--- src/rtl/iter_down_seq.sv ---
// Iteration sequencer for the iterative multiply/divide datapath: loads ITERS-1
// on a start request, steps down to 0 while enabled, then pulses done for one cycle.
module iter_down_seq #(
    parameter int CNT_W = 5,
    parameter int ITERS = 32
) (
    input  logic             clk,
    input  logic             clr,
    input  logic             start_mult,
    input  logic             start_div,
    input  logic             en,
    output logic             op_div,
    output logic             busy,
    output logic             step,
    output logic [CNT_W-1:0] iter,
    output logic             first,
    output logic             last,
    output logic             done,
    output logic             err
);

    typedef enum logic [1:0] {IDLE, RUN, DONE} state_t;

    localparam logic [CNT_W-1:0] ITER_MAX = CNT_W'(ITERS - 1);

    state_t           state, state_nxt;
    logic [CNT_W-1:0] iter_q, iter_nxt;
    logic             op_div_q, op_div_nxt;
    logic             err_q, err_nxt;
    logic             start;

    assign start = start_mult | start_div;

    // A start request preempts whatever the sequencer is doing, including DONE.
    always_comb begin
        state_nxt  = state;
        iter_nxt   = iter_q;
        op_div_nxt = op_div_q;
        err_nxt    = 1'b0;
        if (start) begin
            state_nxt  = RUN;
            iter_nxt   = ITER_MAX;
            op_div_nxt = start_div & ~start_mult;
            err_nxt    = start_mult & start_div;
        end else begin
            case (state)
                RUN: begin
                    if (en) begin
                        if (iter_q != '0) iter_nxt = iter_q - CNT_W'(1);
                        else              state_nxt = DONE;
                    end
                end
                DONE:    state_nxt = IDLE;
                default: state_nxt = IDLE;
            endcase
        end
    end

    always_ff @(posedge clk) begin
        if (clr) begin
            state    <= IDLE;
            iter_q   <= '0;
            op_div_q <= 1'b0;
            err_q    <= 1'b0;
        end else begin
            state    <= state_nxt;
            iter_q   <= iter_nxt;
            op_div_q <= op_div_nxt;
            err_q    <= err_nxt;
        end
    end

    // Outputs decode registered state only; en merely gates the step strobe.
    assign op_div = op_div_q;
    assign busy   = (state != IDLE);
    assign step   = (state == RUN) && en;
    assign iter   = iter_q;
    assign first  = step && (iter_q == ITER_MAX);
    assign last   = step && (iter_q == '0);
    assign done   = (state == DONE);
    assign err    = err_q;

endmodule

--- config.mk ---
export PLATFORM = asap7
export DESIGN_NAME = iter_down_seq
export DESIGN_NICKNAME = d
export VERILOG_FILES = /design/src/rtl/iter_down_seq.sv
export SDC_FILE = /design/constraint.sdc
export NUM_CORES = 1
export LEC_CHECK = 0
export BUFFER_PORTS_ARGS = -buffer_cell BUFx3_ASAP7_75t_R
export CAP_MARGIN = 40
export CORE_AREA = 2 2 6.1 6.3
export CORNER = BC
export CTS_CLUSTER_SIZE = 40
export DETAILED_ROUTE_END_ITERATION = 10
export DIE_AREA = 0 0 8.1 8.3
export PLACE_DENSITY = 0.67
export SYNTH_ARGS = -nofsm -noshare
export SYNTH_HDL_FRONTEND = slang
export SYNTH_SLANG_ARGS = --single-unit
export TNS_END_PERCENT = 100
--- constraint.sdc ---
# times in ps, capacitances in fF
create_clock -name clk -period 151 [get_ports clk]
set_clock_uncertainty 5 [all_clocks]
set_input_delay 0 -clock clk [delete_from_list [all_inputs] [get_ports clk]]
set_output_delay 0 -clock clk [all_outputs]
set_load 5 [all_outputs]
==> results of run 1 <==
-- flip-flops by register name (all words and copies together), names as in the netlist --
name / count
iter: 5
state: 2
op_div: 1
err: 1
-- routing by layer --
metal	vias up	wire length [um]	share of wire [%]
M4	13	17	9.4
M2	346	60	33
M3	38	90	50
M7	-	0	0
M1	270	-	-
M6	0	0	0
M5	0	10	5.6
-- stage by stage --
stage	cell area, um2	instances	power [mW]	util, %
after floorplan	6.93	53	0.139	-
after global placement	9.90	107	0.162	61.2
after detailed placement	9.90	107	0.163	61.2
after CTS	11.6	127	0.279	71.9
after global routing	11.9	128	0.287	73.8
final	11.9	128	0.280	73.8
-- cells by family after synthesis --
kind of cell / Yosys count / synth area share [%]
simple gates: 19 / 27.1
xor+xnor: 2 / 5.21
compound gates: 10 / 20.2
flops: 9 / 39.0
buf+inv: 13 / 8.46
-- cell usage after synthesis, drive strengths merged --
cell / n
AND4: 3
OA211: 2
AO21: 1
AND3: 7
INV: 13
OA31: 2
AND5: 2
OA21: 3
XNOR2: 2
OR4: 1
AOI211: 1
OR5: 1
NAND2: 1
DFFHQN: 9
AOI21: 1
AND2: 1
NOR2: 3
-- layout make-up --
cell class | count | area share (%)
clock buffer | 4 | 3.79
inverter | 13 | 5.25
multi-input combinational | 31 | 32.6
sequential | 9 | 22.2
tap | 30 | 7.33
timing repair buffer | 41 | 28.8
-- cells in the final DEF, fill, tap and decap left out, drive strengths merged --
| master | netlist | layout |
|---|---|---|
| AO21 | 1 | 1 |
| AND5 | 2 | 2 |
| OR4 | 1 | 1 |
| OR5 | 1 | 1 |
| AOI211 | 1 | 1 |
| INV | 13 | 13 |
| NAND2 | 1 | 1 |
| NOR2 | 3 | 3 |
| DFFHQN | 9 | 9 |
| AND2 | 1 | 1 |
| OA31 | 2 | 2 |
| AND4 | 3 | 3 |
| AOI21 | 1 | 1 |
| OA211 | 2 | 2 |
| OA21 | 3 | 3 |
| AND3 | 7 | 7 |
| XNOR2 | 2 | 2 |
| BUF | 0 | 45 |
-- where the power goes --
group | switching [mW] | leakage (nW) | internal, mW | total (mW)
Sequential | 0.00336 | 1.49 | 0.0939 | 0.0973
Clock | 0.0351 | 0.359 | 0.0709 | 0.106
Combinational | 0.0378 | 5.39 | 0.0391 | 0.0769
Total | 0.0762 | 7.24 | 0.204 | 0.280
-- critical path, delay by kind of cell, from the launching register on --
kind | cells | cell delay [ps]
AOI/OAI and AO/OA | 1 | 17
xor gates and xnor gates | 1 | 17
buffers and inverters | 2 | 31
DFF | 1 | 39
and+or+nand+nor | 2 | 53
-- repair_timing --
item,in CTS,in global routing
setup endpoints to repair,2,8
resized for setup,2,4
endpoints found under the hold margin,7,0
setup buffers,7,1
pin swaps,3,1
hold buffers,10,0
-- worst max path at each step --
stage / start / to / slack [ps] / cells past startpoint
2_1_floorplan: iter[2] / iter[1] / -6 / 4
3_3_place_gp: iter[2] / iter[1] / -0.5 / 4
3_5_place_dp: iter[2] / iter[1] / 0.3 / 4
4_1_cts: iter[0] / first / -12 / 6
5_1_grt: iter[0] / first / -16 / 6
6_report: iter[0] / iter[1] / -12 / 6
==> results.py, run 1 <==
metrics = {
    "run_status": {
        "outcome": "complete, but fails checks",
        "failed_checks": "negative setup slack",
    },
    "cells_and_area": {
        "multiInputGateArea_um2": 3.89,
        "num-nets-final": 104,
        "fillCellCount": 70,
        "diodes": 0,
        "drive_gt1_share_pct": 64.3,
        "areaGrowthSynthToFinish_pct": 77.7,
        "regArea_um2": 2.65,
    },
    "synth": {
        "synth_top_area_share_pct": 39.0,
        "ys.warnings.count": 1,
        "ys_seq_area_share_pct": 39.0,
        "synthTopCellsByArea": "DFFHQNx1, AND3x1, INVx1",
        "synth-seq-cells": 9,
        "synth_top_area_cell": "DFFHQNx1",
        "syn_area_um2": 6.72,
        "synthDistinctLibCells": 17,
        "syn-num-nets": 58,
        "syn_inst": 53,
        "avgSynthCellArea_um2": 0.127,
    },
    "placement": {
        "dp_hpwl_um": 128,
        "portBuffers": 16,
        "place_congestion": 0.537,
        "dp_slack_ps": 0.291,
    },
    "hold_path": {
        "hold_path_startpoint": "start_mult",
        "min_path_cells": 4,
        "hold_end": "op_div",
        "hold_class": "input port to flip-flop",
    },
    "worst_setup_path": {
        "regToRegSetupSlack_ps": -12,
        "reg2reg_depth": 6,
        "critPathMaxFanout": 3,
        "worst_setup_path_start_kind": "flip-flop",
        "rr_startpoint": "iter[0]",
        "slowest_stage": "DFFHQNx1",
        "crit_chain": "BUFx3 > BUFx3 > AND5x2 > OR5x1 > XNOR2x1 > OA21x2",
        "path_common_cell": "BUFx3",
        "worstSetupPathType": "flip-flop to flip-flop",
        "cp.arrival_ps": 187,
        "endpoint_kind": "flip-flop",
        "r2r-end": "iter[1]",
        "critical-path-max-stage-delay_ps": 39,
        "required_ps": 174,
    },
    "die": {
        "dieArea_um2": 67.2,
        "initial_core_util_pct": 41.5,
        "die_y_um": 8.30,
        "fp.dieW_um": 8.10,
        "io_pins": 17,
        "num_rows": 15,
        "core_um2": 16.2,
    },
    "grt": {
        "use_m4_pct": 2.28,
        "grt_use_total_pct": 3.43,
        "grt_overflow": 0,
        "use_m2_pct": 6.23,
        "grt_max_degree": 9,
        "top_usage_layer": "M3",
        "grt_pass1_vias": 633,
        "grt_use_m3_pct": 7.20,
        "grt_pass1_wl_um": 292,
    },
    "drt": {
        "drc": 0,
        "viasPerCell": 5.21,
        "detail_route.iter0.violations": 12,
        "vias": 667,
        "drt_pre_antenna_iters": 2,
        "wl_per_cell_um": 1.41,
        "ant_nets": 0,
        "drt_wl_total_um": 180,
    },
    "cts": {
        "numClockSinks": 9,
        "cts-root-buf": "BUFx2",
        "numCtsBuffers": 3,
        "cts.htree.levels": 1,
        "cts_tree": "built",
        "clk_pin_slew_ps": 15,
        "worstSkewPairLatency_ps": 29,
        "cts_buffer_depth": 2,
    },
    "sta": {
        "finalSetupTns_ps": -54.0,
        "worstMarginPinSlew_ps": 39.1,
        "hold_viol": 0,
        "slew_viol_final": 0,
        "rsz0062_at_grt": "true",
        "setup_viol": 6,
        "finalHoldWorstSlack_ps": 1.50,
        "post-route-min-period_ps": 163,
        "fmax_ghz": 6.12,
        "relSlewSlack_pct": 87.8,
        "fin_ws_ps": -12.4,
        "period_share_pct": 108,
    },
    "power": {
        "leakage_nw": 7.24,
        "ir_worst_vdd_mv": 7.69,
        "power.density_mw_per_mm2": 23500,
    },
    "run": {
        "maxCapViolCount": 0,
    },
}
Power figures use the tool's default switching activity.
==> run 2: changes to the inputs <==
- ABC_AREA: not set -> 1
- CORE_AREA: 2 2 6.1 6.3 -> not set
- CORE_MARGIN: not set -> 2
- CORE_UTILIZATION: not set -> 46
- DIE_AREA: 0 0 8.1 8.3 -> not set
- PLACE_DENSITY: 0.67 -> 0.72
==> results.py, run 2 <==
metrics = {
    "placement": {
        "portBuffers": 16,
        "dp_hpwl_um": 136,
        "dp_slack_ps": 5.57,
        "dpl.cell_count": 116,
        "place_congestion": 0.490,
        "dpl-instance-area_um2": 10.7,
    },
    "grt": {
        "grt_max_degree": 7,
        "grt_overflow": 0,
        "grt_pass1_wl_um": 297,
        "grt_pass1_vias": 661,
        "grt_use_total_pct": 3.52,
    },
    "synth": {
        "synthTopCellsByArea": "DFFHQNx1, NAND2x1, AOI21x1",
        "syn_area_um2": 8.17,
        "ys.warnings.count": 1,
        "async_reset_ff_share_pct": 0,
        "yosys_most_used_dff": "DFFHQNx1",
        "syn-num-nets": 71,
        "synth_top_area_share_pct": 32.1,
        "synth_top_area_cell": "DFFHQNx1",
        "synth_common_cells": "DFFHQNx1, NAND2x1, INVx2",
        "syn_inst": 66,
        "avgSynthCellArea_um2": 0.124,
        "synthDistinctLibCells": 19,
        "ys_seq_area_share_pct": 32.1,
        "synth-seq-cells": 9,
    },
    "drt": {
        "wl_per_cell_um": 1.29,
        "drt_pre_antenna_iters": 2,
        "vias": 668,
        "dr_wl_m3_um": 86,
        "drt_wl_total_um": 176,
        "ant_nets": 0,
        "drc": 0,
        "wl_m2_um": 66,
        "viasPerCell": 4.91,
        "wl_m4_um": 12,
        "detail_route.iter0.violations": 27,
        "routed.top_layer": "M5",
    },
    "worst_setup_path": {
        "worst_setup_path_start_kind": "flip-flop",
        "required_ps": 146,
        "worstSetupPathType": "flip-flop to output port",
        "critPathMaxFanout": 2,
        "endpoint_kind": "output port",
        "cp.arrival_ps": 151,
    },
    "sta": {
        "relSlewSlack_pct": 89.2,
        "period_share_pct": 103,
        "fin_ws_ps": -5.23,
        "worstMarginPinSlew_ps": 34.7,
        "hold_viol": 0,
        "slew_viol_final": 0,
        "rsz0062_at_grt": "true",
        "fmax_ghz": 6.40,
        "post-route-min-period_ps": 156,
        "setup_viol": 2,
        "finalHoldWorstSlack_ps": 1.75,
        "finalSetupTns_ps": -6.46,
    },
    "cells_and_area": {
        "layout_common_cells": "BUFx3, BUFx2, DFFHQNx1",
        "largest_reg_flops": 5,
        "drive_gt1_share_pct": 54.7,
        "fillCellCount": 89,
        "stdcell_area_um2": 12.4,
        "diodes": 0,
        "num-nets-final": 112,
        "final_util_pct": 73.5,
        "areaGrowthSynthToFinish_pct": 51.6,
        "finalNonFillerCells": 136,
        "final_common_cell": "BUFx3",
    },
    "power": {
        "power.density_mw_per_mm2": 23000,
        "p_switching_uw": 103,
        "leakage_nw": 7.49,
        "design_power_total_uw": 284,
        "internal_power_uw": 181,
        "swShare_pct": 36.3,
        "ir_worst_vdd_mv": 6.11,
        "pwr-share-seq_pct": 36.2,
        "combPwrFrac_pct": 39.9,
        "p_clk_share_pct": 24.0,
    },
    "run_status": {
        "failed_checks": "negative setup slack",
        "outcome": "complete, but fails checks",
    },
    "cts": {
        "cts-root-buf": "BUFx2",
        "cts.htree.levels": 1,
        "worstSkewPairLatency_ps": 29,
        "clk_pin_slew_ps": 14,
        "numCtsBuffers": 3,
        "cts_tree": "built",
        "cts_buffer_depth": 2,
        "numClockSinks": 9,
    },
    "die": {
        "num_rows": 15,
        "die_y_um": 8.21,
        "io_pins": 17,
        "initial_core_util_pct": 48.5,
        "fp.dieW_um": 8.21,
        "dieArea_um2": 67.5,
        "core_um2": 16.8,
    },
    "run": {
        "maxCapViolCount": 0,
    },
    "hold_path": {
        "hold_class": "input port to flip-flop",
    },
}
-- run 2: changes by cell type in the layout (fill, tap and decap cells not counted), sizes merged, moves of 3 or more --
cell   previous run  this run
OA21              3         0
AOI21             1         6
AND4              3         0
OAI21             0         6
NOR2              3         7
BUF              45        41
NAND2             1        12
AND3              7         3
-- run 2: power by group through the flow --
stage	clock, mW	combinational [mW]	sequential [mW]
floorplan	0	0.0633	0.109
global placement	0	0.0945	0.106
detailed placement	0	0.0948	0.106
CTS	0.0682	0.110	0.103
global route	0.0723	0.118	0.103
finish	0.0681	0.113	0.103
-- run 2: area by class of cell --
type | instances | area, um2 | share of cell area (%)
clock buffers | 4 | 0.292 | 2.36
repair buffers | 37 | 3.12 | 25.2
well taps | 30 | 0.875 | 7.07
inverters | 15 | 0.846 | 6.83
multi-input cells | 41 | 4.62 | 37.3
flip-flops and latches | 9 | 2.62 | 21.2
-- run 2: worst max-delay path, cell delays in order, from the launching register on --
cell      delay, ps
DFFHQNx1         40
BUFx3            18
INVx3             7
NAND2x2           7
OR4x1            25
NOR2x1            8
BUFx3            17
-- run 2: worst paths after layout --
path / startpoint / endpoint / slack, ps / cells past startpoint
max: iter[0] / first / -5 / 6
min: en / state[1] / 2 / 4
max reg2reg: iter[0] / iter[0] / 8 / 7
min reg2reg: op_div / op_div / 48 / 2
-- run 2: per-layer routing --
layer	global-route usage [%]	vias to the layer above
M4	1.69	12
M7	0	-
M1	-	283
M2	6.74	350
M6	0	0
M3	6.83	23
M5	1.96	0
-- run 2: repair_timing --
action,in CTS,in global routing
setup buffers,6,2
endpoints found under the setup margin,2,2
pin swaps,3,3
hold endpoints to repair,9,0
resized for setup,2,0
hold buffers,8,0
-- run 2: cells by family (layout without fill, tap and decap cells) --
| logic type | after synthesis | after routing | synth area share [%] |
|---|---|---|---|
| flip-flops | 9 | 9 | 32.1 |
| AND/OR/NAND/NOR | 25 | 25 | 33.2 |
| XOR/XNOR | 1 | 1 | 1.96 |
| buffers and inverters | 16 | 56 | 12.0 |
| AO/OA/AOI/OAI | 15 | 15 | 20.7 |
==> run 3: changes to the inputs <==
--- a/config.mk
+++ b/config.mk
@@ -13,3 +13,3 @@
 export CORNER = BC
-export CTS_CLUSTER_SIZE = 40
+export CTS_CLUSTER_SIZE = 10
 export DETAILED_ROUTE_END_ITERATION = 10
--- a/constraint.sdc
+++ b/constraint.sdc
@@ -5,2 +5,2 @@
 set_output_delay 0 -clock clk [all_outputs]
-set_load 5 [all_outputs]
+set_load 1 [all_outputs]
==> results.py, run 3 (same netlist as run 2, synthesis figures left out) <==
metrics = {
    "grt": {
        "grt_overflow": 0,
        "grt_use_total_pct": 3.40,
        "grt_pass1_vias": 647,
        "grt_max_degree": 7,
        "grt_pass1_wl_um": 290,
    },
    "drt": {
        "viasPerCell": 4.93,
        "vias": 670,
        "wl_m2_um": 69,
        "ant_nets": 0,
        "drt_wl_total_um": 181,
        "dr_wl_m3_um": 87,
        "wl_m4_um": 13,
        "drt_pre_antenna_iters": 2,
        "detail_route.iter0.violations": 23,
        "drc": 0,
        "wl_per_cell_um": 1.33,
    },
    "sta": {
        "hold_viol": 0,
        "relSlewSlack_pct": 89.1,
        "fin_ws_ps": -0.272,
        "rsz0062_at_grt": "true",
        "finalSetupTns_ps": -0.272,
        "slew_viol_final": 0,
        "setup_viol": 1,
        "fmax_ghz": 6.61,
        "period_share_pct": 100,
        "post-route-min-period_ps": 151,
        "worstMarginPinSlew_ps": 34.8,
    },
    "die": {
        "core_um2": 16.8,
        "num_rows": 15,
        "fp.dieW_um": 8.21,
        "die_y_um": 8.21,
        "io_pins": 17,
        "initial_core_util_pct": 48.5,
        "dieArea_um2": 67.5,
    },
    "cts": {
        "cts_buffer_depth": 2,
        "worstSkewPairLatency_ps": 29,
        "numClockSinks": 9,
        "cts-root-buf": "BUFx2",
        "numCtsBuffers": 3,
        "cts_tree": "built",
        "clk_pin_slew_ps": 14,
        "cts.htree.levels": 1,
    },
    "worst_setup_path": {
        "slowest_stage": "DFFHQNx1",
        "path_common_cell": "BUFx3",
        "worst_setup_path_start_kind": "flip-flop",
        "crit_chain": "BUFx3 > INVx3 > NAND2x2 > OR4x1 > NOR2x1 > BUFx3",
        "critPathMaxFanout": 2,
        "crit_buf_inv": 3,
        "critical-path-top-delay-family": "flip-flops",
        "critical-path-max-stage-delay_ps": 40,
        "worstSetupPathType": "flip-flop to output port",
        "required_ps": 146,
        "cp.arrival_ps": 146,
        "endpoint_kind": "output port",
    },
    "placement": {
        "dpl-instance-area_um2": 10.7,
        "dpl.cell_count": 116,
        "portBuffers": 16,
        "dp_hpwl_um": 136,
        "place_congestion": 0.490,
    },
    "cells_and_area": {
        "drive_gt1_share_pct": 54.7,
        "areaGrowthSynthToFinish_pct": 51.6,
        "num-nets-final": 112,
        "largest_reg_flops": 5,
        "regArea_um2": 2.62,
        "fillCellCount": 95,
        "final_common_cell": "BUFx3",
        "layout_common_cells": "BUFx3, BUFx2, DFFHQNx1",
        "multiInputGateArea_um2": 4.62,
        "diodes": 0,
        "finalNonFillerCells": 136,
        "final_util_pct": 73.5,
        "stdcell_area_um2": 12.4,
    },
    "power": {
        "design_power_total_uw": 273,
        "leakage_nw": 7.49,
        "ir_worst_vdd_mv": 5.86,
        "power.density_mw_per_mm2": 22000,
    },
    "run_status": {
        "failed_checks": "negative setup slack",
        "outcome": "complete, but fails checks",
    },
    "hold_path": {
        "hold_class": "input port to flip-flop",
    },
    "run": {
        "maxCapViolCount": 0,
    },
}
-- run 3: cell counts in the layout (fill, tap and decap cells not counted) --
No cell type changed its count.
-- run 3: per-layer routing --
layer,track usage [%],share of wire [%]
M5,1.96,5.5
M7,0,0
M6,0,0
M2,6.58,38
M4,1.69,7.2
M3,6.47,48
-- run 3: where the power goes --
group | switching [mW] | internal [mW] | total, mW | leakage (nW)
clock | 0.0329 | 0.0350 | 0.0680 | 0.174
sequential | 0.00607 | 0.0968 | 0.103 | 1.39
combinational | 0.0528 | 0.0489 | 0.102 | 5.92
total | 0.0918 | 0.181 | 0.273 | 7.49
-- run 3: stage by stage --
stage	setup WS, ps	hold slack (ps)
4_1_cts	-1.52	1.13
3_3_place_gp	7.44	5.83
6_report	-0.272	1.80
5_1_grt	-5.34	1.64
3_5_place_dp	5.57	6.15
2_1_floorplan	6.74	-10.3
-- run 3: tightest hold or removal path, delay by kind of cell --
family,cells,cell delay [ps]
buffers and inverters,2,25
AOI/OAI and AO/OA,1,7
and+or+nand+nor,1,15
-- run 3: worst paths after layout --
path	endpoint	startpoint	slack, ps	cells past startpoint
hold reg to reg	op_div	op_div	48	2
setup / recovery	first	iter[0]	-0.3	6
setup reg to reg	iter[2]	iter[0]	8	6
hold / removal	state[1]	en	2	4
-- run 3: layout make-up --
class | count | share of cell area (%)
Multi-Input combinational cell | 41 | 37.3
Timing Repair Buffer | 37 | 25.2
Sequential cell | 9 | 21.2
Tap cell | 30 | 7.07
Inverter | 15 | 6.83
Clock buffer | 4 | 2.36
-- run 3: what timing repair did --
action,4_1_cts,5_1_grt
hold buffers,8,0
gates resized for setup,2,0
endpoints found under the hold margin,9,0
endpoints found under the setup margin,1,5
setup buffers,3,5
pin swaps,3,3
